## config.mk

```make
export PLATFORM = asap7
export DESIGN_NAME = channel_select_seq_flat
export DESIGN_NICKNAME = d
export VERILOG_FILES = /design/src/rtl/channel_pkg.sv /design/src/rtl/channel_select_seq_if.sv /design/src/rtl/channel_in_sync.sv /design/src/rtl/channel_select_seq.sv /design/src/flat_wrapper.sv
export SDC_FILE = /design/constraint.sdc
export NUM_CORES = 1
export LEC_CHECK = 0
export BUFFER_PORTS_ARGS = -buffer_cell BUFx2_ASAP7_75t_R
export CORE_MARGIN = 1
export CORE_UTILIZATION = 25
export CORNER = TC
export DETAILED_ROUTE_END_ITERATION = 16
export GPL_TIMING_DRIVEN = 0
export PLACE_DENSITY = 0.42
export SYNTH_ARGS = -nofsm -noshare
export SYNTH_HDL_FRONTEND = slang
export SYNTH_SLANG_ARGS = --single-unit
```

## constraint.sdc

```tcl
# times in ps, capacitances in fF
create_clock -name aclk -period 390 [get_ports aclk]
set_clock_uncertainty 10 [all_clocks]
set_input_delay 39 -clock aclk [delete_from_list [all_inputs] [get_ports aclk]]
set_output_delay 39 -clock aclk [all_outputs]
set_load 5 [all_outputs]
```

## src/rtl/channel_pkg.sv

```systemverilog
// Shared types for the channel-A selection sequencer: FSM states, result codes, bus parity.
package channel_pkg;

    typedef enum logic [3:0] {
        ST_IDLE,
        ST_ADDR_SETUP,
        ST_SELECT,
        ST_WAIT_ADDR_IN,
        ST_CMD_SETUP,
        ST_WAIT_ADDR_DROP,
        ST_WAIT_STATUS,
        ST_WAIT_STATUS_DROP,
        ST_FINISH,
        ST_ERROR
    } seq_state_e;

    typedef enum logic [2:0] {
        RESULT_OK            = 3'd0,
        RESULT_TIMEOUT       = 3'd1,
        RESULT_NO_DEVICE     = 3'd2,
        RESULT_ADDR_MISMATCH = 3'd3,
        RESULT_PARITY        = 3'd4
    } result_e;

    // Bit that makes the 9-bit bus+parity word carry an odd number of ones.
    function automatic logic odd_parity(input logic [7:0] d);
        return ~^d;
    endfunction

endpackage

```

## src/rtl/channel_select_seq_if.sv

```systemverilog
// Parallel channel "A" bus-and-tag bundle; master = channel side, slave = control unit side.
interface channel_select_seq_if;
    logic [7:0] a_bus_out;
    logic       a_bus_out_parity;
    logic [7:0] a_bus_in;
    logic       a_bus_in_parity;
    logic       a_operational_out;
    logic       a_hold_out;
    logic       a_select_out;
    logic       a_address_out;
    logic       a_command_out;
    logic       a_service_out;
    logic       a_suppress_out;
    logic       a_operational_in;
    logic       a_address_in;
    logic       a_status_in;
    logic       a_service_in;
    logic       a_select_in;
    logic       a_request_in;

    modport master (
        output a_bus_out, a_bus_out_parity,
        output a_operational_out, a_hold_out, a_select_out, a_address_out,
        output a_command_out, a_service_out, a_suppress_out,
        input  a_bus_in, a_bus_in_parity,
        input  a_operational_in, a_address_in, a_status_in, a_service_in,
        input  a_select_in, a_request_in
    );

    modport slave (
        input  a_bus_out, a_bus_out_parity,
        input  a_operational_out, a_hold_out, a_select_out, a_address_out,
        input  a_command_out, a_service_out, a_suppress_out,
        output a_bus_in, a_bus_in_parity,
        output a_operational_in, a_address_in, a_status_in, a_service_in,
        output a_select_in, a_request_in
    );
endinterface

```

## src/rtl/channel_in_sync.sv

```systemverilog
// Multi-stage flop chain bringing channel tag-in/bus-in into the aclk domain.
// Latency STAGES cycles; no backpressure, samples every cycle.
module channel_in_sync #(
    parameter int WIDTH  = 13,
    parameter int STAGES = 2
) (
    input  logic             aclk,
    input  logic             aresetn,
    input  logic [WIDTH-1:0] din,
    output logic [WIDTH-1:0] dout
);
    logic [WIDTH-1:0] stage_q [STAGES];
    logic [WIDTH-1:0] stage_d [STAGES];

    always_comb begin
        stage_d[0] = din;
        for (int i = 1; i < STAGES; i++) begin
            stage_d[i] = stage_q[i-1];
        end
    end

    always_ff @(posedge aclk or negedge aresetn) begin
        if (!aresetn) begin
            for (int i = 0; i < STAGES; i++) begin
                stage_q[i] <= '0;
            end
        end else begin
            stage_q <= stage_d;
        end
    end

    assign dout = stage_q[STAGES-1];
endmodule

```

## src/rtl/channel_select_seq.sv

```systemverilog
// Channel-side initial-selection sequencer: address out, command out, status in, service accept.
// Latency is set by control-unit response plus deskew; start is dropped while busy, no queueing.
module channel_select_seq
    import channel_pkg::*;
#(
    parameter int DESKEW_CYCLES  = 4,
    parameter int TIMEOUT_CYCLES = 65535,
    parameter int SYNC_STAGES    = 2
) (
    input  logic                 aclk,
    input  logic                 aresetn,
    input  logic                 start,
    input  logic [7:0]           device_addr,
    input  logic [7:0]           command,
    output logic                 busy,
    output logic                 done,
    output logic [2:0]           result,
    output logic [7:0]           status,
    channel_select_seq_if.master ch
);
    localparam int SW = 13;
    localparam logic [15:0] DS_LAST = 16'(DESKEW_CYCLES - 1);
    localparam logic [15:0] TO_LAST = 16'(TIMEOUT_CYCLES - 1);

    seq_state_e state_q, state_d;
    result_e    result_q, result_d;
    logic [15:0] cnt_q, cnt_d;
    logic [7:0]  addr_q, addr_d, cmd_q, cmd_d, status_q, status_d, bus_q, bus_d;
    logic op_q, op_d, hold_q, hold_d, select_q, select_d;
    logic address_q, address_d, command_q, command_d, service_q, service_d;

    logic [SW-1:0] sync_in, sync_out;
    logic [7:0] s_bus;
    logic s_par, s_sel, s_sts, s_adr, s_opr, par_ok;
    logic accept, fail, timed_out;
    result_e fail_code;
    logic unused_tags;

    assign sync_in = {ch.a_bus_in_parity, ch.a_bus_in, ch.a_select_in,
                      ch.a_status_in, ch.a_address_in, ch.a_operational_in};

    channel_in_sync #(.WIDTH(SW), .STAGES(SYNC_STAGES)) u_in_sync (
        .aclk    (aclk),
        .aresetn (aresetn),
        .din     (sync_in),
        .dout    (sync_out)
    );

    assign {s_par, s_bus, s_sel, s_sts, s_adr, s_opr} = sync_out;
    assign par_ok      = (odd_parity(s_bus) == s_par);
    assign timed_out   = (cnt_q >= TO_LAST);
    assign unused_tags = ch.a_request_in ^ ch.a_service_in;

    always_comb begin
        state_d   = state_q;
        result_d  = result_q;
        cnt_d     = (cnt_q == 16'hFFFF) ? cnt_q : cnt_q + 16'd1;
        addr_d    = addr_q;
        cmd_d     = cmd_q;
        status_d  = status_q;
        bus_d     = bus_q;
        op_d      = 1'b1;
        hold_d    = hold_q;
        select_d  = select_q;
        address_d = address_q;
        command_d = command_q;
        service_d = service_q;
        accept    = 1'b0;
        fail      = 1'b0;
        fail_code = RESULT_OK;

        case (state_q)
            ST_IDLE: accept = start;
            ST_ADDR_SETUP: begin
                if (cnt_q >= DS_LAST) begin
                    address_d = 1'b1;
                    state_d   = ST_SELECT;
                end
            end
            ST_SELECT: begin
                hold_d   = 1'b1;
                select_d = 1'b1;
                if (s_sel) begin
                    fail      = 1'b1;
                    fail_code = RESULT_NO_DEVICE;
                end else if (s_opr) begin
                    hold_d   = 1'b0;
                    select_d = 1'b0;
                    state_d  = ST_WAIT_ADDR_IN;
                end else if (timed_out) begin
                    fail      = 1'b1;
                    fail_code = RESULT_TIMEOUT;
                end
            end
            ST_WAIT_ADDR_IN: begin
                if (s_adr) begin
                    if (!par_ok) begin
                        fail      = 1'b1;
                        fail_code = RESULT_PARITY;
                    end else if (s_bus != addr_q) begin
                        fail      = 1'b1;
                        fail_code = RESULT_ADDR_MISMATCH;
                    end else begin
                        address_d = 1'b0;
                        bus_d     = cmd_q;
                        state_d   = ST_CMD_SETUP;
                    end
                end else if (timed_out) begin
                    fail      = 1'b1;
                    fail_code = RESULT_TIMEOUT;
                end
            end
            ST_CMD_SETUP: begin
                if (cnt_q >= DS_LAST) begin
                    command_d = 1'b1;
                    state_d   = ST_WAIT_ADDR_DROP;
                end
            end
            ST_WAIT_ADDR_DROP: begin
                if (!s_adr) begin
                    command_d = 1'b0;
                    state_d   = ST_WAIT_STATUS;
                end else if (timed_out) begin
                    fail      = 1'b1;
                    fail_code = RESULT_TIMEOUT;
                end
            end
            ST_WAIT_STATUS: begin
                if (s_sts) begin
                    if (!par_ok) begin
                        fail      = 1'b1;
                        fail_code = RESULT_PARITY;
                    end else begin
                        status_d  = s_bus;
                        service_d = 1'b1;
                        state_d   = ST_WAIT_STATUS_DROP;
                    end
                end else if (timed_out) begin
                    fail      = 1'b1;
                    fail_code = RESULT_TIMEOUT;
                end
            end
            ST_WAIT_STATUS_DROP: begin
                if (!s_sts) begin
                    service_d = 1'b0;
                    bus_d     = 8'h00;
                    result_d  = RESULT_OK;
                    state_d   = ST_FINISH;
                end else if (timed_out) begin
                    fail      = 1'b1;
                    fail_code = RESULT_TIMEOUT;
                end
            end
            // Done cycle; busy is already low, so a fresh start may launch directly.
            ST_FINISH, ST_ERROR: begin
                state_d = ST_IDLE;
                accept  = start;
            end
            default: state_d = ST_IDLE;
        endcase

        if (accept) begin
            addr_d  = device_addr;
            cmd_d   = command;
            bus_d   = device_addr;
            state_d = ST_ADDR_SETUP;
        end

        if (fail) begin
            hold_d    = 1'b0;
            select_d  = 1'b0;
            address_d = 1'b0;
            command_d = 1'b0;
            service_d = 1'b0;
            bus_d     = 8'h00;
            result_d  = fail_code;
            state_d   = ST_ERROR;
        end

        if (state_d != state_q) begin
            cnt_d = '0;
        end
    end

    always_ff @(posedge aclk or negedge aresetn) begin
        if (!aresetn) begin
            state_q   <= ST_IDLE;
            result_q  <= RESULT_OK;
            cnt_q     <= '0;
            addr_q    <= '0;
            cmd_q     <= '0;
            status_q  <= '0;
            bus_q     <= '0;
            op_q      <= 1'b0;
            hold_q    <= 1'b0;
            select_q  <= 1'b0;
            address_q <= 1'b0;
            command_q <= 1'b0;
            service_q <= 1'b0;
        end else begin
            state_q   <= state_d;
            result_q  <= result_d;
            cnt_q     <= cnt_d;
            addr_q    <= addr_d;
            cmd_q     <= cmd_d;
            status_q  <= status_d;
            bus_q     <= bus_d;
            op_q      <= op_d;
            hold_q    <= hold_d;
            select_q  <= select_d;
            address_q <= address_d;
            command_q <= command_d;
            service_q <= service_d;
        end
    end

    assign busy   = !(state_q inside {ST_IDLE, ST_FINISH, ST_ERROR});
    assign done   = (state_q == ST_FINISH) || (state_q == ST_ERROR);
    assign result = result_q;
    assign status = status_q;

    assign ch.a_bus_out         = bus_q;
    assign ch.a_bus_out_parity  = odd_parity(bus_q);
    assign ch.a_operational_out = op_q;
    assign ch.a_hold_out        = hold_q;
    assign ch.a_select_out      = select_q;
    assign ch.a_address_out     = address_q;
    assign ch.a_command_out     = command_q;
    assign ch.a_service_out     = service_q;
    assign ch.a_suppress_out    = 1'b0;
endmodule

```

## src/flat_wrapper.sv

```systemverilog
// flat-port wrapper written by rule: the top's interface ports become plain ports
module channel_select_seq_flat import channel_pkg::*;
#(
    parameter int DESKEW_CYCLES  = 4,
    parameter int TIMEOUT_CYCLES = 65535,
    parameter int SYNC_STAGES    = 2
)
  (aclk, aresetn, start, device_addr, command, busy, done, result, status, ch_a_bus_out, ch_a_bus_out_parity, ch_a_operational_out, ch_a_hold_out, ch_a_select_out, ch_a_address_out, ch_a_command_out, ch_a_service_out, ch_a_suppress_out, ch_a_bus_in, ch_a_bus_in_parity, ch_a_operational_in, ch_a_address_in, ch_a_status_in, ch_a_service_in, ch_a_select_in, ch_a_request_in);
  channel_select_seq_if ch_i ();
  input  logic aclk;
  input  logic aresetn;
  input  logic start;
  input  logic [7:0] device_addr;
  input  logic [7:0] command;
  output logic busy;
  output logic done;
  output logic [2:0] result;
  output logic [7:0] status;
  output wire logic [$bits(ch_i.a_bus_out)-1:0] ch_a_bus_out;
  output wire logic [$bits(ch_i.a_bus_out_parity)-1:0] ch_a_bus_out_parity;
  output wire logic [$bits(ch_i.a_operational_out)-1:0] ch_a_operational_out;
  output wire logic [$bits(ch_i.a_hold_out)-1:0] ch_a_hold_out;
  output wire logic [$bits(ch_i.a_select_out)-1:0] ch_a_select_out;
  output wire logic [$bits(ch_i.a_address_out)-1:0] ch_a_address_out;
  output wire logic [$bits(ch_i.a_command_out)-1:0] ch_a_command_out;
  output wire logic [$bits(ch_i.a_service_out)-1:0] ch_a_service_out;
  output wire logic [$bits(ch_i.a_suppress_out)-1:0] ch_a_suppress_out;
  input wire logic [$bits(ch_i.a_bus_in)-1:0] ch_a_bus_in;
  input wire logic [$bits(ch_i.a_bus_in_parity)-1:0] ch_a_bus_in_parity;
  input wire logic [$bits(ch_i.a_operational_in)-1:0] ch_a_operational_in;
  input wire logic [$bits(ch_i.a_address_in)-1:0] ch_a_address_in;
  input wire logic [$bits(ch_i.a_status_in)-1:0] ch_a_status_in;
  input wire logic [$bits(ch_i.a_service_in)-1:0] ch_a_service_in;
  input wire logic [$bits(ch_i.a_select_in)-1:0] ch_a_select_in;
  input wire logic [$bits(ch_i.a_request_in)-1:0] ch_a_request_in;
  assign ch_a_bus_out = ch_i.a_bus_out;
  assign ch_a_bus_out_parity = ch_i.a_bus_out_parity;
  assign ch_a_operational_out = ch_i.a_operational_out;
  assign ch_a_hold_out = ch_i.a_hold_out;
  assign ch_a_select_out = ch_i.a_select_out;
  assign ch_a_address_out = ch_i.a_address_out;
  assign ch_a_command_out = ch_i.a_command_out;
  assign ch_a_service_out = ch_i.a_service_out;
  assign ch_a_suppress_out = ch_i.a_suppress_out;
  assign ch_i.a_bus_in = ch_a_bus_in;
  assign ch_i.a_bus_in_parity = ch_a_bus_in_parity;
  assign ch_i.a_operational_in = ch_a_operational_in;
  assign ch_i.a_address_in = ch_a_address_in;
  assign ch_i.a_status_in = ch_a_status_in;
  assign ch_i.a_service_in = ch_a_service_in;
  assign ch_i.a_select_in = ch_a_select_in;
  assign ch_i.a_request_in = ch_a_request_in;
  channel_select_seq #(.DESKEW_CYCLES(DESKEW_CYCLES), .TIMEOUT_CYCLES(TIMEOUT_CYCLES), .SYNC_STAGES(SYNC_STAGES)) u_core (.aclk(aclk), .aresetn(aresetn), .start(start), .device_addr(device_addr), .command(command), .busy(busy), .done(done), .result(result), .status(status), .ch(ch_i));
endmodule
```

## asap7_excerpts/config.mk

```make
# From asap7/config.mk (excerpt)
# A value set with ?= is a default, which the design's own settings replace.
export DONT_USE_CELLS          = *x1p*_ASAP7* *xp*_ASAP7*
export DONT_USE_CELLS          += SDF* ICG*
export IO_PLACER_H             ?= M4
export IO_PLACER_V             ?= M5
export MIN_ROUTING_LAYER       ?= M2
export MIN_CLK_ROUTING_LAYER   ?= M4
export MAX_ROUTING_LAYER       ?= M7
```

## asap7_excerpts/tech.lef

```lef
# From asap7/lef/asap7_tech_1x_201209.lef (excerpt)
LAYER M2
  TYPE ROUTING ;
  DIRECTION HORIZONTAL ;
  WIDTH 0.018 ;
  PITCH 0.045 0.036 ;
END M2
LAYER M3
  TYPE ROUTING ;
  DIRECTION VERTICAL ;
  PITCH 0.036 ;
  WIDTH 0.018 ;
END M3
LAYER M4
  TYPE ROUTING ;
  DIRECTION HORIZONTAL ;
  PITCH 0.048 ;
  WIDTH 0.024 ;
END M4
LAYER M5
  TYPE ROUTING ;
  DIRECTION VERTICAL ;
  PITCH 0.048 ;
  WIDTH 0.024 ;
END M5
LAYER M6
  TYPE ROUTING ;
  DIRECTION HORIZONTAL ;
  PITCH 0.064 ;
  WIDTH 0.032 ;
END M6
LAYER M7
  TYPE ROUTING ;
  DIRECTION VERTICAL ;
  PITCH 0.064 ;
  WIDTH 0.032 ;
  TYPE ROUTING ;
  DIRECTION VERTICAL ;
END M7
# From asap7/lef/asap7sc7p5t_28_R_1x_220121a.lef (excerpt)
SITE asap7sc7p5t
  CLASS CORE ;
  SIZE 0.054 BY 0.270 ;
END asap7sc7p5t
```

## asap7_excerpts/setRC.tcl

```tcl
# From asap7/setRC.tcl (excerpt)
# Resistance in kohm and capacitance in fF, per um of wire. Final timing uses extracted values instead.
set_layer_rc -layer M2 -resistance 4.62311E-02 -capacitance 1.84542E-01
set_layer_rc -layer M3 -resistance 3.63251E-02 -capacitance 1.53955E-01
set_layer_rc -layer M4 -resistance 2.03083E-02 -capacitance 1.89434E-01
set_layer_rc -layer M5 -resistance 1.93005E-02 -capacitance 1.71593E-01
set_layer_rc -layer M6 -resistance 1.18619E-02 -capacitance 1.76146E-01
set_layer_rc -layer M7 -resistance 1.25311E-02 -capacitance 1.47030E-01
set_wire_rc -signal -resistance 3.23151E-02 -capacitance 1.73323E-01
set_wire_rc -clock -resistance 5.13971E-02 -capacitance 1.44549E-01
```

## asap7_excerpts/cells.lib

```liberty
/* Parts of the Liberty data used for synthesis and timing (excerpt, values as in the source). It
   holds, for a selection of cell families, the type with the most total area after synthesis of run
   1. Some cells of the worst setup path after synthesis of run 1 are included. Some of that path's
   arcs have their delay table, with only the index points near the path's slews and loads. Where
   several tables fit an arc's edges, the slowest sets its delay; tables that set no delay on this
   path are left out. Units and nominal conditions, the same in each file, are given once.
   Everything else is left out. */
/* asap7/lib/NLDM/asap7sc7p5t_AO_RVT_TT_nldm_211120.lib.gz */
library (asap7sc7p5t_AO_RVT_TT_nldm_211120) {
  delay_model : table_lookup;
  capacitive_load_unit (1,ff);
  leakage_power_unit : "1pW";
  time_unit : "1ps";
  voltage_unit : "1V";
  nom_temperature : 25;
  nom_voltage : 0.7;
  operating_conditions (PVT_0P7V_25C) {
    process : 1;
    temperature : 25;
    voltage : 0.7;
  }
  lu_table_template (delay_template_7x7_x1) {
    variable_1 : input_net_transition;
    variable_2 : total_output_net_capacitance;
  }
  cell (AO33x2_ASAP7_75t_R) {
    area : 0.1458;
    pin (Y) {
      direction : output;
      function : "(A1 * A2 * A3) + (B1 * B2 * B3)";
      max_capacitance : 92.16;
      timing () {
        related_pin : "A3";
        timing_sense : positive_unate;
        timing_type : combinational;
        when : "(A1 * A2 * B1 * B2 * !B3)";
        cell_fall (delay_template_7x7_x1) {
          index_1 ("20, 40");
          index_2 ("1.44, 2.88, 5.76, 11.52");
          values ( \
            "46.0806, 50.3445, 57.0114, 68.1294", \
            "51.2942, 55.5484, 62.2839, 73.3852" \
          );
        }
      }
    }
    pin (A1) {
      direction : input;
      capacitance : 0.492687;
    }
    pin (A2) {
      direction : input;
      capacitance : 0.428966;
    }
    pin (A3) {
      direction : input;
      capacitance : 0.462165;
    }
    pin (B1) {
      direction : input;
      capacitance : 0.525446;
    }
    pin (B2) {
      direction : input;
      capacitance : 0.467888;
    }
    pin (B3) {
      direction : input;
      capacitance : 0.489034;
    }
  }
}
/* asap7/lib/NLDM/asap7sc7p5t_INVBUF_RVT_TT_nldm_220122.lib.gz */
library (asap7sc7p5t_INVBUF_RVT_TT_nldm_211120) {
  lu_table_template (delay_template_7x7_x1) {
    variable_1 : input_net_transition;
    variable_2 : total_output_net_capacitance;
  }
  cell (BUFx6f_ASAP7_75t_R) {
    area : 0.1458;
    pin (Y) {
      direction : output;
      function : "A";
      max_capacitance : 184.32;
      timing () {
        related_pin : "A";
        timing_sense : positive_unate;
        timing_type : combinational;
        cell_fall (delay_template_7x7_x1) {
          index_1 ("10, 20");
          index_2 ("5.76, 11.52, 23.04");
          values ( \
            "19.9362, 23.7036, 30.4251", \
            "23.4789, 27.2467, 33.9522" \
          );
        }
      }
    }
    pin (A) {
      direction : input;
      capacitance : 1.20287;
    }
  }
  cell (INVx1_ASAP7_75t_R) {
    area : 0.04374;
    leakage_power () {
      value : 51.1588;
    }
    pin (Y) {
      direction : output;
      function : "!A";
      max_capacitance : 46.08;
    }
    pin (A) {
      direction : input;
      capacitance : 0.619928;
    }
  }
}
/* asap7/lib/NLDM/asap7sc7p5t_OA_RVT_TT_nldm_211120.lib.gz */
library (asap7sc7p5t_OA_RVT_TT_nldm_211120) {
  cell (OA21x2_ASAP7_75t_R) {
    area : 0.10206;
    leakage_power () {
      value : 177.822;
    }
    pin (Y) {
      direction : output;
      function : "(A1 * B) + (A2 * B)";
      max_capacitance : 92.16;
    }
    pin (A1) {
      direction : input;
      capacitance : 0.554684;
    }
    pin (A2) {
      direction : input;
      capacitance : 0.584891;
    }
    pin (B) {
      direction : input;
      capacitance : 0.572654;
    }
  }
}
/* asap7/lib/NLDM/asap7sc7p5t_SEQ_RVT_TT_nldm_220123.lib */
library (asap7sc7p5t_SEQ_RVT_TT_nldm_220123) {
  lu_table_template (delay_template_7x7) {
    variable_1 : input_net_transition;
    variable_2 : total_output_net_capacitance;
  }
  cell (DFFASRHQNx1_ASAP7_75t_R) {
    area : 0.37908;
    leakage_power () {
      value : 288.555;
    }
    pin (QN) {
      direction : output;
      function : "IQN";
      max_capacitance : 46.08;
      timing () {
        related_pin : "CLK";
        timing_sense : non_unate;
        timing_type : rising_edge;
        cell_rise (delay_template_7x7) {
          index_1 ("5, 10, 20");
          index_2 ("2.88, 5.76");
          values ( \
            "65.0016, 79.1087", \
            "66.7304, 80.8384", \
            "70.0939, 84.197" \
          );
        }
      }
    }
    pin (CLK) {
      direction : input;
      capacitance : 0.462899;
    }
    pin (D) {
      direction : input;
      capacitance : 0.561679;
    }
    pin (RESETN) {
      direction : input;
      capacitance : 0.73979;
    }
    pin (SETN) {
      direction : input;
      capacitance : 1.07945;
    }
    ff (IQN,IQNN) {
      clear : "!SETN";
      clocked_on : "CLK";
      next_state : "!D";
      preset : "!RESETN";
    }
  }
}
/* asap7/lib/NLDM/asap7sc7p5t_SIMPLE_RVT_TT_nldm_211120.lib.gz */
library (asap7sc7p5t_SIMPLE_RVT_TT_nldm_211120) {
  lu_table_template (delay_template_7x7_x1) {
    variable_1 : input_net_transition;
    variable_2 : total_output_net_capacitance;
  }
  cell (NOR2x1_ASAP7_75t_R) {
    area : 0.08748;
    leakage_power () {
      value : 82.0628;
    }
    pin (Y) {
      direction : output;
      function : "(!A * !B)";
      max_capacitance : 46.08;
    }
    pin (A) {
      direction : input;
      capacitance : 1.00136;
    }
    pin (B) {
      direction : input;
      capacitance : 1.01718;
    }
  }
  cell (OR3x2_ASAP7_75t_R) {
    area : 0.10206;
    pin (Y) {
      direction : output;
      function : "(A) + (B) + (C)";
      max_capacitance : 92.16;
      timing () {
        related_pin : "A";
        timing_sense : positive_unate;
        timing_type : combinational;
        cell_fall (delay_template_7x7_x1) {
          index_1 ("20, 40, 80");
          index_2 ("1.44, 2.88, 5.76");
          values ( \
            "36.3587, 40.5017, 47.1283", \
            "42.4764, 46.6006, 53.2146", \
            "52.5045, 56.7362, 63.5344" \
          );
        }
      }
    }
    pin (A) {
      direction : input;
      capacitance : 0.59146;
    }
    pin (B) {
      direction : input;
      capacitance : 0.551112;
    }
    pin (C) {
      direction : input;
      capacitance : 0.58047;
    }
  }
  cell (XNOR2x1_ASAP7_75t_R) {
    area : 0.17496;
    pin (Y) {
      direction : output;
      function : "(A * B) + (!A * !B)";
      max_capacitance : 46.08;
      timing () {
        related_pin : "A";
        timing_sense : positive_unate;
        timing_type : combinational;
        when : "B";
        cell_fall (delay_template_7x7_x1) {
          index_1 ("20, 40");
          index_2 ("1.44, 2.88, 5.76");
          values ( \
            "24.9484, 29.152, 37.3107", \
            "30.2574, 34.5572, 42.8573" \
          );
        }
      }
      timing () {
        related_pin : "B";
        timing_sense : positive_unate;
        timing_type : combinational;
        when : "A";
        cell_fall (delay_template_7x7_x1) {
          index_1 ("5, 10, 20, 40");
          index_2 ("0.72, 1.44, 2.88, 5.76");
          values ( \
            "17.3507, 19.8004, 24.2503, 32.6754", \
            "19.1761, 21.5968, 26.0556, 34.4887", \
            "22.696, 25.1206, 29.5674, 38.0097", \
            "28.4958, 30.9651, 35.5032, 43.9435" \
          );
        }
      }
    }
    pin (A) {
      direction : input;
      capacitance : 1.51956;
    }
    pin (B) {
      direction : input;
      capacitance : 1.51635;
    }
  }
  cell (XNOR2x2_ASAP7_75t_R) {
    area : 0.16038;
    leakage_power () {
      value : 236.537;
    }
    pin (Y) {
      direction : output;
      function : "(A * B) + (!A * !B)";
      max_capacitance : 92.16;
      timing () {
        related_pin : "A";
        timing_sense : negative_unate;
        timing_type : combinational;
        when : "!B";
        cell_fall (delay_template_7x7_x1) {
          index_1 ("20, 40");
          index_2 ("1.44, 2.88");
          values ( \
            "38.5392, 42.1549", \
            "43.2003, 46.8208" \
          );
        }
      }
    }
    pin (A) {
      direction : input;
      capacitance : 0.972655;
    }
    pin (B) {
      direction : input;
      capacitance : 0.940348;
    }
  }
}
```

; Yosys cells after proc, flatten, opt, wreduce, memory -nomap -nowiden
; Cells that the tools add are included.
[totals]
reg_bits = 86
latchBits = 0
mem_bits_rw = 0
romBits = 0
inputBits = 34
output_inout_bits = 29
elab_cells = 131
n_memories = 0
[op_classes]
n_addsub = 1
mul = 0
div = 0
magnitude_cmp = 2
eq_ne = 28
shifts = 0
muxes = 67
n_bitwise = 0
n_reduce_logical = 19
[ops]
columns = operator, n
row1 = $mux 4, 13
row2 = $mux 8, 6
row3 = $mux 16, 2
row4 = $pmux 4 s8, 1
row5 = $mux 3, 10
row6 = $mux 1, 28
row7 = $add 16x1->16 const B, 1
row8 = $eq 16x16->1 const B, 1
row9 = $eq 4x3->1 const B, 4
row10 = $ge 16x16->1 const B, 1
row11 = $ge 16x2->1 const B, 1
row12 = $pmux 8 s2, 1
row13 = $reduce_xnor 8->1, 2
row14 = $ne 3x2->1 const B, 5
row15 = $pmux 3 s5, 1
row16 = $ne 3x1->1 const B, 4
row17 = $ne 4x2->1 const B, 3
row18 = $reduce_bool 3->1, 4
row19 = $reduce_and 5->1, 2
row20 = $eq 4x2->1 const B, 2
row21 = $eq 4x4->1 const B, 2
row22 = $ne 8x8->1, 1
row23 = $pmux 1 s2, 3
row24 = $reduce_and 3->1, 2
row25 = 16 further kinds, 17

; Logic depth before layout (Yosys ltp)
; Gate-level depths: netlist of run 1.
[depth]
word_depth = 9
mapped_depth = 11
mapped_depth_nobuf = 8

; Cells and area by module
; A second synthesis of run 1 with hierarchy kept.
[hier_totals]
hier_cells = 401
area_unflattened_um2 = 63.744
[by_module_without_submodules]
columns = module, n_inst, cells_each, area_each_um2
row1 = channel_select_seq, 1, 348, 51.949
row2 = channel_in_sync, 1, 53, 11.795

; Worst setup path after synthesis of run 1
; OpenSTA, ideal clock, no wires.
[synth_timing]
kind = reg2reg
startpoint = register u_core.u_in_sync.stage_q, in the netlist u_core.u_in_sync.dout[7]
endpoint = register u_core.cnt_q[0]
setup_time_ps = 22.4
t_arrival_ps = 389.4
required_time_ps = 357.6
path_slack_ps = -31.8
path_stages_with_launch = 11
n_path_buf = 2
synth_period_minus_slack_ps = 421.8
cell_sequence = DFFASRHQNx1 > XNOR2x2 > XNOR2x1 > XNOR2x1 > XNOR2x1 > AO33x2 > OR3x2 > OR4x1 > BUFx6f > BUFx6f > AOI21x1
[synth_via]
elab_chain_len = 9
word_cells_on_any_way = 20
cone_classes = 4 x eq/ne / 15 x mux / 1 x reduce/logical
[synth_lines]
columns = item, line_no
row1 = "start, declared", channel_in_sync.sv:12  ; logic [WIDTH-1:0] stage_q [STAGES];
row2 = "start signal, assigned", channel_in_sync.sv:28  ; stage_q <= stage_d;
row3 = $ne 8x8->1 / $reduce_xnor 8->1 (equally long branches), "channel_select_seq.sv:100, channel_pkg.sv:27"
row4 = $mux 4 / $eq 1x1->1 (equally long branches), "channel_select_seq.sv:100, channel_select_seq.sv:50"
row5 = "$mux 4, on equally long branches", "channel_select_seq.sv:97, channel_select_seq.sv:130"
row6 = "$mux 4, on equally long branches", "channel_select_seq.sv:96, channel_select_seq.sv:129"
row7 = $pmux 4 s8, channel_select_seq.sv:72  ; case (state_q)
row8 = $mux 4, channel_select_seq.sv:162  ; if (accept) begin
row9 = $mux 4 (*), channel_select_seq.sv:169  ; if (fail) begin
row10 = $ne 4x4->1 (*), channel_select_seq.sv:180  ; if (state_d != state_q) begin
row11 = $ne 2x2->1 (no line) / $mux 16 (equally long branches), --
row12 = "end signal, assigned", channel_select_seq.sv:203  ; cnt_q <= cnt_d;
row13 = "end, declared", channel_select_seq.sv:27  ; logic [15:0] cnt_q, cnt_d;
; Every way passes the cells marked *; elsewhere a longest branch is shown, timed or not.
; A chain may end at the register's enable or synchronous reset.

; Final worst setup path of run 1
[layout_timing]
startpoint = register u_core.u_in_sync.stage_q, in the netlist u_core.u_in_sync.dout[4]
endpoint = register u_core.cnt_q[9]
; The elaborated chain is that of the path after synthesis.

; Use of the excerpt's cells after synthesis of run 1
[synth_cells_by_type]
columns = cell_type, n, total_area_um2
row1 = DFFASRHQNx1, 86, 32.601
row2 = XNOR2x2, 20, 3.208
row3 = NOR2x1, 32, 2.799
row4 = OA21x2, 23, 2.347
row5 = INVx1, 52, 2.274
row6 = XNOR2x1, 3, 0.525
row7 = BUFx6f, 3, 0.437
row8 = AO33x2, 1, 0.146
row9 = OR3x2, 1, 0.102
row10 = other types (24), 175, 17.875
row11 = all cells, 396, 62.315

; Slew, load and delay along the worst setup path after synthesis of run 1
; OpenSTA, ideal clock, no wires.
[synth_launch]
kind = reg2reg
launch_clk_at_ps = 0.0
[synth_path_arcs]
columns = cell_type, pins, edge_in_out, input_transition_ps, fanout, output_load_fF, arc_delay_ps, t_out_ps
row1 = DFFASRHQNx1, CLK to QN, rise to rise, 0.0, 3, 2.93, 63.5, 63.5
row2 = XNOR2x2, A to Y, rise to fall, 39.7, 1, 1.52, 43.3, 106.9
row3 = XNOR2x1, B to Y, fall to fall, 12.6, 1, 1.52, 22.7, 129.6
row4 = XNOR2x1, B to Y, fall to fall, 16.5, 2, 2.44, 27.0, 156.6
row5 = XNOR2x1, A to Y, fall to fall, 22.4, 6, 4.00, 33.0, 189.5
row6 = AO33x2, A3 to Y, fall to fall, 31.2, 3, 2.90, 53.3, 242.9
row7 = OR3x2, A to Y, fall to fall, 20.6, 6, 5.11, 45.8, 288.7
row8 = OR4x1, B to Y, fall to fall, 27.0, 1, 1.20, 41.9, 330.5
row9 = BUFx6f, A to Y, fall to fall, 17.6, 7, 6.68, 23.2, 353.8
row10 = BUFx6f, A to Y, fall to fall, 12.4, 10, 9.62, 23.3, 377.1
row11 = AOI21x1, A2 to Y, fall to rise, 15.6, 1, 0.56, 12.3, 389.4
[synth_capture]
t_arrival_ps = 389.4
required_time_ps = 357.6
path_slack_ps = -31.8

==> impl_metrics.ini, run 1 <==
[worst_hold_path]
hold_start = start
hold_end = u_core.ch.a_bus_out[3]$_DFFE_PN0P_
hold_depth = 4
min_path_type = in -> reg

[flow_run]
drv_cap = 0

[yosys]
async_flop_share_pct = 100
ys_types = 33
avgSynthCellArea_um2 = 0.157
synth-seq-cells = 86
syn_area_um2 = 62.3
yosys_most_used_dff = DFFASRHQNx1
synthCells = 396
yosysSeqAreaShare_pct = 52.3
yosysWarnings = 1

[sta]
setup_ws_ps = -23.1
finalCritPeriodShare_pct = 106
hold_viol_final = 0
max_slew.worst_pin.slew_ps = 93.4
rsz0062_at_grt = yes
maxSlewViolCount = 0
finalSetupViolations = 24
holdWs_ps = 6.61
fin_tns_setup_ps = -355
min_period_ps = 413
slew_headroom_pct = 70.8
max_freq_mhz = 2420

[critical_path]
path_delay_family = XOR/XNOR gates
critPathMaxFanout = 7
slowest_delay_ps = 73
r2r-start = u_core.u_in_sync.dout[4]$_DFF_PN0_
regToRegSetupSlack_ps = -23
path_buf_inv = 2
critPathKind = reg -> reg
cp_common_cell = XNOR2x1
start_kind = register
critPathRequiredTime_ps = 428
crit_chain = XNOR2x2 -> XNOR2x1 -> XNOR2x1 -> XNOR2x1 -> AO33x2 -> OR3x2 -> OR4x1 -> BUFx6f -> BUFx3 -> AOI21x1
reg2regPathDepth = 10
crit_path_end_kind = register
crit_slowest_cell = DFFASRHQNx1
reg2reg_to = u_core.cnt_q[9]$_DFFE_PN0P_
arrival_ps = 451

[global_routing]
grt_pass1_vias = 4305
grt_first_pass_wirelength_mm = 2.12
grt_usage_pct = 5.18
grt-ovfl-total = 0
grt_max_degree = 44

[die]
start_util_pct = 25.3
die_area_um2 = 316
rows = 58
core_um2 = 246
die_y_um = 17.8
ioPinCount = 63
die_x_um = 17.8

[cells_and_area]
syn_to_final_growth_pct = 36.6
post_route_cells_drive_above_1_share_pct = 42.8
num-nets-final = 692
stdcell_count = 779
diodes = 0
stdcell_area_um2 = 85.1

[clock_network]
clk_pin_slew_ps = 29
clk_latency_ps = 67
cts_buffers = 9
htree_num_levels = 3
cts.sinks = 86
clockBufferDepth = 2
cts_tree = built
clockRootBuffer = BUFx4

[placement]
gp_congestion = 0.530
place_hpwl_um = 953
postPlaceCellArea_um2 = 74.5
numPortBuffers = 59
place_inst = 659

[drt]
drc = 0
wl_per_cell_um = 1.71
first_pass_iters = 3
wl_m3_um = 632
final_antenna_net_count = 0
wl_mm = 1.34
viasPerCell = 5.76
dr.first_iter.drc_count = 92
wl_m2_um = 594
wl_m4_um = 65
detailroute.via_count = 4484

[power_and_ir_drop]
p_leak_nw = 62.1
peakVddDrop_mv = 8.25
cellPowerDensity_nw_per_um2 = 12600

[status]
violations = negative setup slack
outcome = finished, violations left
## state kept, by name, summed over array words and instances (netlist names)
name and cells:
u_core.addr_q 8, u_core.ch.a_address_out 1, u_core.ch.a_bus_out 8, u_core.ch.a_command_out 1
u_core.ch.a_hold_out 1, u_core.ch.a_operational_out 1, u_core.ch.a_service_out 1, u_core.cmd_q 8
u_core.cnt_q 16, u_core.result 3, u_core.state_q 4, u_core.status 8
u_core.u_in_sync.dout 13, u_core.u_in_sync.stage_d 13
## synth_stat cells, types with 5 or more instances
master | number | area [um2]
AO32x1 | 10 | 1.17
NOR2x1 | 32 | 2.80
AND3x1 | 12 | 1.05
AO21x1 | 24 | 2.10
XOR2x2 | 11 | 1.76
AND4x1 | 6 | 0.612
OR2x2 | 12 | 1.05
NAND2x1 | 20 | 1.75
AOI21x1 | 16 | 1.87
INVx1 | 52 | 2.27
DFFASRHQNx1 | 86 | 32.6
OR3x1 | 9 | 0.787
OA21x2 | 23 | 2.35
OR5x1 | 5 | 0.583
XNOR2x2 | 20 | 3.21
BUFx2 | 14 | 1.02
AND2x2 | 15 | 1.31
## tightest hold or removal path: stages
cell	delay (ps)
BUFx2	15
NAND2x1	10
AND2x2	19
AO32x1	18
## metal layers
layer | global-route usage (%) | vias up | part of all wire (%)
M7 | 0 | - | 0
M6 | 0 | 0 | 0
M5 | 1.78 | 0 | 3.1
M4 | 1.43 | 48 | 4.9
M3 | 9.87 | 162 | 47
M2 | 12.4 | 2542 | 44
M1 | - | 1732 | -
## cells by family (layout without fill, tap and decap cells)
family                    count (synthesis)  count (layout)  synth area share (%)
and+or+nand+nor                         121             121                  17.9
DFF                                      86              86                  52.3
AOI/OAI and AO/OA                        83              83                  14.5
buffers and inverters                    70             251                  6.41
xor gates and xnor gates                 34              34                  8.82
other                                     2              88                 0.140
## stage by stage
step / utilization (%) / setup slack [ps] / total power, mW
after floorplan: - / -30.1 / 0.750
after global placement: 30.0 / -56.9 / 0.844
after detailed placement: 30.3 / -58.6 / 0.847
after CTS: 34.1 / -22.6 / 1.04
after global routing: 34.6 / -35.0 / 1.12
final: 34.6 / -23.1 / 1.07
## cell usage in the layout, fill, tap and decap left out, drive strengths merged, types with 2 or more instances in the layout
cell type | netlist | final
BUF | 18 | 193
TIEHI | 1 | 87
DFFASRHQN | 86 | 86
INV | 52 | 57
NOR2 | 32 | 32
AO21 | 24 | 24
OA21 | 23 | 23
XNOR2 | 23 | 23
NAND2 | 20 | 20
AOI21 | 16 | 16
AND2 | 15 | 15
AND3 | 12 | 12
OR2 | 12 | 12
XOR2 | 11 | 11
AO32 | 10 | 10
OR3 | 10 | 10
AND4 | 6 | 6
OR5 | 5 | 5
OR4 | 4 | 4
AND5 | 3 | 3
OAI21 | 2 | 2
NOR3 | 2 | 2
AOI211 | 2 | 2
AOI221 | 2 | 2
## cell type report
cell class | count | area [um2]
well taps | 116 | 3.38
plain buffers | 18 | 1.91
multi-input cells | 238 | 25.7
clock buffers | 10 | 0.991
tie cells | 88 | 3.85
inverters | 52 | 2.27
fillers | 1251 | 161
repair buffers | 165 | 13.7
clock inverters | 6 | 0.773
flip-flops and latches | 86 | 32.6
## power breakdown
part | internal (mW) | switching (mW)
Clock | 0.0529 | 0.0986
Combinational | 0.310 | 0.290
Sequential | 0.280 | 0.0399
Total | 0.644 | 0.428
## worst max-delay path by stage
| stage | startpoint | endpoint | slack (ps) | depth (start not counted) |
|---|---|---|---|---|
| 2_1_floorplan | u_core.u_in_sync.dout[6]$_DFF_PN0_ | u_core.cnt_q[0]$_DFFE_PN0P_ | -30 | 10 |
| 3_3_place_gp | u_core.u_in_sync.dout[6]$_DFF_PN0_ | u_core.cnt_q[11]$_DFFE_PN0P_ | -57 | 10 |
| 3_5_place_dp | u_core.u_in_sync.dout[6]$_DFF_PN0_ | u_core.cnt_q[10]$_DFFE_PN0P_ | -59 | 10 |
| 4_1_cts | u_core.addr_q[4]$_DFFE_PN0P_ | u_core.cnt_q[10]$_DFFE_PN0P_ | -23 | 9 |
| 5_1_grt | u_core.u_in_sync.dout[6]$_DFF_PN0_ | u_core.cnt_q[9]$_DFFE_PN0P_ | -35 | 10 |
| 6_report | u_core.u_in_sync.dout[4]$_DFF_PN0_ | u_core.cnt_q[9]$_DFFE_PN0P_ | -23 | 10 |
## repair_timing
item | in CTS | in global routing
hold buffers | 75 | 0
pin swaps | 15 | 7
setup buffers | 19 | 8
gates resized for setup | 5 | 8
gates cloned | 1 | 1
endpoints found under the setup margin | 28 | 29
endpoints found under the hold margin | 49 | 0
(Power assumes the default switching activity.)
==> inputs of run 2 (changes only) <==
--- a/config.mk
+++ b/config.mk
@@ -7,11 +7,11 @@
 export LEC_CHECK = 0
 export BUFFER_PORTS_ARGS = -buffer_cell BUFx2_ASAP7_75t_R
 export CORE_MARGIN = 1
-export CORE_UTILIZATION = 25
+export CORE_UTILIZATION = 53
 export CORNER = TC
 export DETAILED_ROUTE_END_ITERATION = 16
 export GPL_TIMING_DRIVEN = 0
-export PLACE_DENSITY = 0.42
+export PLACE_DENSITY = 0.76
 export SYNTH_ARGS = -nofsm -noshare
 export SYNTH_HDL_FRONTEND = slang
 export SYNTH_SLANG_ARGS = --single-unit
==> impl_metrics.ini, run 2 (same netlist as run 1, synthesis figures left out) <==
[status]
outcome = finished, violations left
violations = negative setup slack

[cells_and_area]
stdcell_area_um2 = 82.5
final_cell_mix = 144 x BUFx2, 87 x TIEHIx1, 86 x DFFASRHQNx1, 52 x INVx1, 31 x NOR2x1
num-nets-final = 680
largest_reg_flops = 16
nFillCells = 571
post_route_cells_drive_above_1_share_pct = 41.8
utilization_pct = 72.5
multi_input_area_um2 = 25.7
ff_latch_area_um2 = 32.6
syn_to_final_growth_pct = 32.3
layout_commonest_cell = BUFx2
stdcell_count = 729
diodes = 0
top_register = u_core.cnt_q

[clock_network]
cts_buffers = 9
clockBufferDepth = 2
htree_num_levels = 3
cts_tree = built
cts.sinks = 86
clockRootBuffer = BUFx4
clk_pin_slew_ps = 29
clk_latency_ps = 66

[die]
core_um2 = 114
die_y_um = 12.8
ioPinCount = 63
die_x_um = 12.8
rows = 39
start_util_pct = 54.8
die_area_um2 = 165

[drt]
final_antenna_net_count = 0
wl_mm = 1.15
dr.first_iter.drc_count = 59
drc = 0
first_pass_iters = 4
viasPerCell = 6.01
detailroute.via_count = 4378
wl_per_cell_um = 1.57

[global_routing]
use_m4_pct = 3.67
grt_usage_pct = 8.87
grt_max_degree = 45
grt-ovfl-total = 0
busiest_layer = M2
m2_usage_pct = 19.7
grt_pass1_vias = 4234
grt_first_pass_wirelength_mm = 1.92
grt_use_m3_pct = 17.9

[power_and_ir_drop]
pwr-share-clk_pct = 16.1
p_leak_nw = 59.8
p_int_uw = 634
cellPowerDensity_nw_per_um2 = 12700
power.switching_uw = 414
power_frac_comb_pct = 53.3
p_seq_share_pct = 30.5
peakVddDrop_mv = 13.8
switching_share_pct = 39.5

[placement]
preCtsSetupSlack_ps = -55.1
gp_congestion = 0.529
postPlaceCellArea_um2 = 73.1
numPortBuffers = 59
place_inst = 620
place_hpwl_um = 787

[critical_path]
critPathLaunch = u_core.u_in_sync.dout[4]$_DFF_PN0_
crit_path_end_kind = register
start_kind = register
critPathMaxFanout = 7
r2r-start = u_core.u_in_sync.dout[4]$_DFF_PN0_
critPathRequiredTime_ps = 427
arrival_ps = 450
critPathKind = reg -> reg

[sta]
rsz0062_at_grt = yes
maxSlewViolCount = 0
setup_ws_ps = -23.0
finalSetupViolations = 16
min_period_ps = 413
max_slew.worst_pin.slew_ps = 185
holdWs_ps = 3.30
finalCritPeriodShare_pct = 106
slew_headroom_pct = 42.1
max_freq_mhz = 2420
hold_viol_final = 0

[worst_hold_path]
min_path_type = in -> reg
hold_start = device_addr[4]

[flow_run]
drv_cap = 0
## run 2: repair_timing
item	4_1_cts	5_1_grt
setup endpoints to repair	25	24
cloned	1	0
setup buffers	19	2
resized for setup	7	1
endpoints found under the hold margin	71	4
hold buffers	68	4
pin swaps	11	6
## run 2: area by class of cell
cell class                      count  share of cell area (%)
Buffer                             18                    2.10
Clock buffer                       12                    1.70
Clock inverter                      4                   0.548
Inverter                           52                    2.76
Multi-Input combinational cell    238                    31.2
Sequential cell                    86                    39.5
Tap cell                           78                    2.76
Tie cell                           88                    4.67
Timing Repair Buffer              153                    14.7
## run 2: per-layer routing
metal	vias to the layer above	wire length, um
M1	1709	-
M2	2384	409
M3	248	577
M4	37	122
M5	0	34
M6	0	0
M7	-	0
## run 2: final timing paths
| kind | to | slack [ps] | depth (start not counted) |
|---|---|---|---|
| min | u_core.addr_q[4]$_DFFE_PN0P_ | 3 | 3 |
| max reg2reg | u_core.cnt_q[11]$_DFFE_PN0P_ | -23 | 9 |
| max in group asynchronous | u_core.u_in_sync.stage_d[10]$_DFF_PN0_ | 285 | 4 |
| max | u_core.cnt_q[11]$_DFFE_PN0P_ | -23 | 9 |
| min in group asynchronous | u_core.cnt_q[13]$_DFFE_PN0P_ | 5 | 4 |
| min reg2reg | u_core.u_in_sync.dout[3]$_DFF_PN0_ | 33 | 1 |
## run 2: metrics by stage
step	setup TNS [ps]	power [mW]
after global routing	-463	1.09
final	-331	1.05
after global placement	-741	0.831
after floorplan	-384	0.750
after CTS	-314	1.05
after detailed placement	-814	0.836
## run 2: power by group through the flow
stage,clock [mW],combinational (mW),sequential [mW]
after CTS,0.170,0.556,0.320
after floorplan,0,0.428,0.322
after global routing,0.179,0.583,0.324
final,0.169,0.559,0.320
after detailed placement,0,0.509,0.327
after global placement,0,0.505,0.326
## run 2: worst max-delay path, stage by stage (launching register included)
cell         delay [ps]
DFFASRHQNx1          75
XOR2x2               33
OR4x1                39
OR5x1                45
AO33x2               45
OR3x2                42
OR4x1                44
BUFx6f               25
BUFx12f              21
AOI21x1              11
==> inputs of run 3 (changes only) <==
--- a/config.mk
+++ b/config.mk
@@ -12,6 +12,7 @@
 export DETAILED_ROUTE_END_ITERATION = 16
 export GPL_TIMING_DRIVEN = 0
 export PLACE_DENSITY = 0.76
+export SKIP_CTS_REPAIR_TIMING = 1
 export SYNTH_ARGS = -nofsm -noshare
 export SYNTH_HDL_FRONTEND = slang
 export SYNTH_SLANG_ARGS = --single-unit
==> impl_metrics.ini, run 3 (same netlist as run 1, synthesis figures left out) <==
[clock_network]
cts.sinks = 86
clk_pin_slew_ps = 29
cts_tree = built
cts_buffers = 9
clockBufferDepth = 2
clockRootBuffer = BUFx4
htree_num_levels = 3
clk_latency_ps = 67

[critical_path]
crit_path_end_kind = register
critPathKind = reg -> reg
start_kind = register
critPathMaxFanout = 6
critPathRequiredTime_ps = 428
arrival_ps = 456

[sta]
maxSlewViolCount = 0
rsz0062_at_grt = yes
max_freq_mhz = 2390
hold_viol_final = 0
holdWs_ps = 3.01
max_slew.worst_pin.slew_ps = 108
min_period_ps = 419
setup_ws_ps = -28.8
finalCritPeriodShare_pct = 107
slew_headroom_pct = 66.3
finalSetupViolations = 16

[drt]
wl_per_cell_um = 1.56
viasPerCell = 5.98
final_antenna_net_count = 0
first_pass_iters = 3
detailroute.via_count = 4386
wl_mm = 1.15
dr.first_iter.drc_count = 68
wl_m4_um = 107
wl_m2_um = 420
wl_m3_um = 581
drc = 0

[cells_and_area]
num-nets-final = 685
stdcell_count = 734
diodes = 0
final_cell_mix = 146 x BUFx2, 87 x TIEHIx1, 86 x DFFASRHQNx1, 52 x INVx1, 31 x NOR2x1
largest_reg_flops = 16
top_register = u_core.cnt_q
layout_commonest_cell = BUFx2
post_route_cells_drive_above_1_share_pct = 42.2
syn_to_final_growth_pct = 33.1
nFillCells = 578

[die]
die_area_um2 = 165
rows = 39
start_util_pct = 54.8
core_um2 = 114
ioPinCount = 63
die_x_um = 12.8
die_y_um = 12.8

[global_routing]
grt_first_pass_wirelength_mm = 1.73
grt_max_degree = 45
grt_pass1_vias = 3824
grt_usage_pct = 8.02
grt-ovfl-total = 0

[power_and_ir_drop]
peakVddDrop_mv = 12.5
cellPowerDensity_nw_per_um2 = 12800
p_leak_nw = 60.5

[placement]
numPortBuffers = 59
gp_congestion = 0.529
place_inst = 620
place_hpwl_um = 787

[worst_hold_path]
min_path_type = in -> reg

[status]
violations = negative setup slack
outcome = finished, violations left

[flow_run]
drv_cap = 0
run 3: cell types whose count changed in the layout (fill, tap and decap cells not counted):
| cell | previous run | this run |
|---|---|---|
| AND2x2 | 14 | 15 |
| AND2x4 | 1 | 0 |
| BUFx2 | 144 | 146 |
| BUFx3 | 19 | 21 |
| BUFx4f | 2 | 0 |
| BUFx6f | 4 | 7 |
run 3: worst paths after layout:
| kind | startpoint | endpoint | slack (ps) | cells after the start |
|---|---|---|---|---|
| worst min register to register | u_core.u_in_sync.stage_d[3]$_DFF_PN0_ | u_core.u_in_sync.dout[3]$_DFF_PN0_ | 33 | 1 |
| worst max-delay path | u_core.u_in_sync.dout[5]$_DFF_PN0_ | u_core.cnt_q[5]$_DFFE_PN0P_ | -29 | 10 |
| min in group asynchronous | aresetn | u_core.u_in_sync.dout[7]$_DFF_PN0_ | 8 | 4 |
| worst min-delay path | device_addr[4] | u_core.addr_q[4]$_DFFE_PN0P_ | 3 | 3 |
| worst max register to register | u_core.u_in_sync.dout[5]$_DFF_PN0_ | u_core.cnt_q[5]$_DFFE_PN0P_ | -29 | 10 |
| max in group asynchronous | aresetn | u_core.u_in_sync.stage_d[3]$_DFF_PN0_ | 267 | 5 |
run 3: report_power, final:
group / switching (mW) / internal (mW) / leakage (nW)
Sequential: 0.0398 / 0.281 / 14.1
Clock: 0.0964 / 0.0727 / 2.34
Combinational: 0.280 / 0.294 / 44.1
run 3: layout make-up:
| class | instances | area, um2 | area share [%] |
|---|---|---|---|
| Buffer | 18 | 1.91 | 2.30 |
| Inverter | 52 | 2.27 | 2.74 |
| Clock inverter | 4 | 0.452 | 0.545 |
| Multi-Input combinational cell | 238 | 25.7 | 31.0 |
| Sequential cell | 86 | 32.6 | 39.3 |
| Tap cell | 78 | 2.27 | 2.74 |
| Timing Repair Buffer | 158 | 12.5 | 15.0 |
| Clock buffer | 12 | 1.40 | 1.69 |
| Tie cell | 88 | 3.85 | 4.64 |
run 3: worst max-delay path, cell delays in order, from the launching register on:
cell and delay, ps:
DFFASRHQNx1 75, XNOR2x2 43, XNOR2x1 24, XNOR2x1 28
XNOR2x1 28, AO33x2 44, OR3x2 42, OR4x1 44
BUFx6f 24, BUFx6f 23, AOI21x1 11
run 3: metrics by stage:
| step | setup TNS, ps | setup WS (ps) | cell area (um2) | power (mW) | utilization, % |
|---|---|---|---|---|---|
| floorplan | -384 | -30.1 | 66.1 | 0.750 | - |
| global placement | -741 | -52.8 | 72.7 | 0.831 | 63.9 |
| detailed placement | -814 | -55.1 | 73.1 | 0.836 | 64.3 |
| CTS | -899 | -59.0 | 75.0 | 1.00 | 65.9 |
| global route | -549 | -36.5 | 82.9 | 1.10 | 72.9 |
| finish | -427 | -28.8 | 82.9 | 1.06 | 72.9 |
run 3: routing by layer:
metal	up-vias	share of wire [%]	track usage, %
M7	-	0	0
M4	42	9.3	3.67
M5	0	3.4	2.50
M2	2386	37	18.3
M6	0	0	0
M3	240	51	15.3
M1	1718	-	-
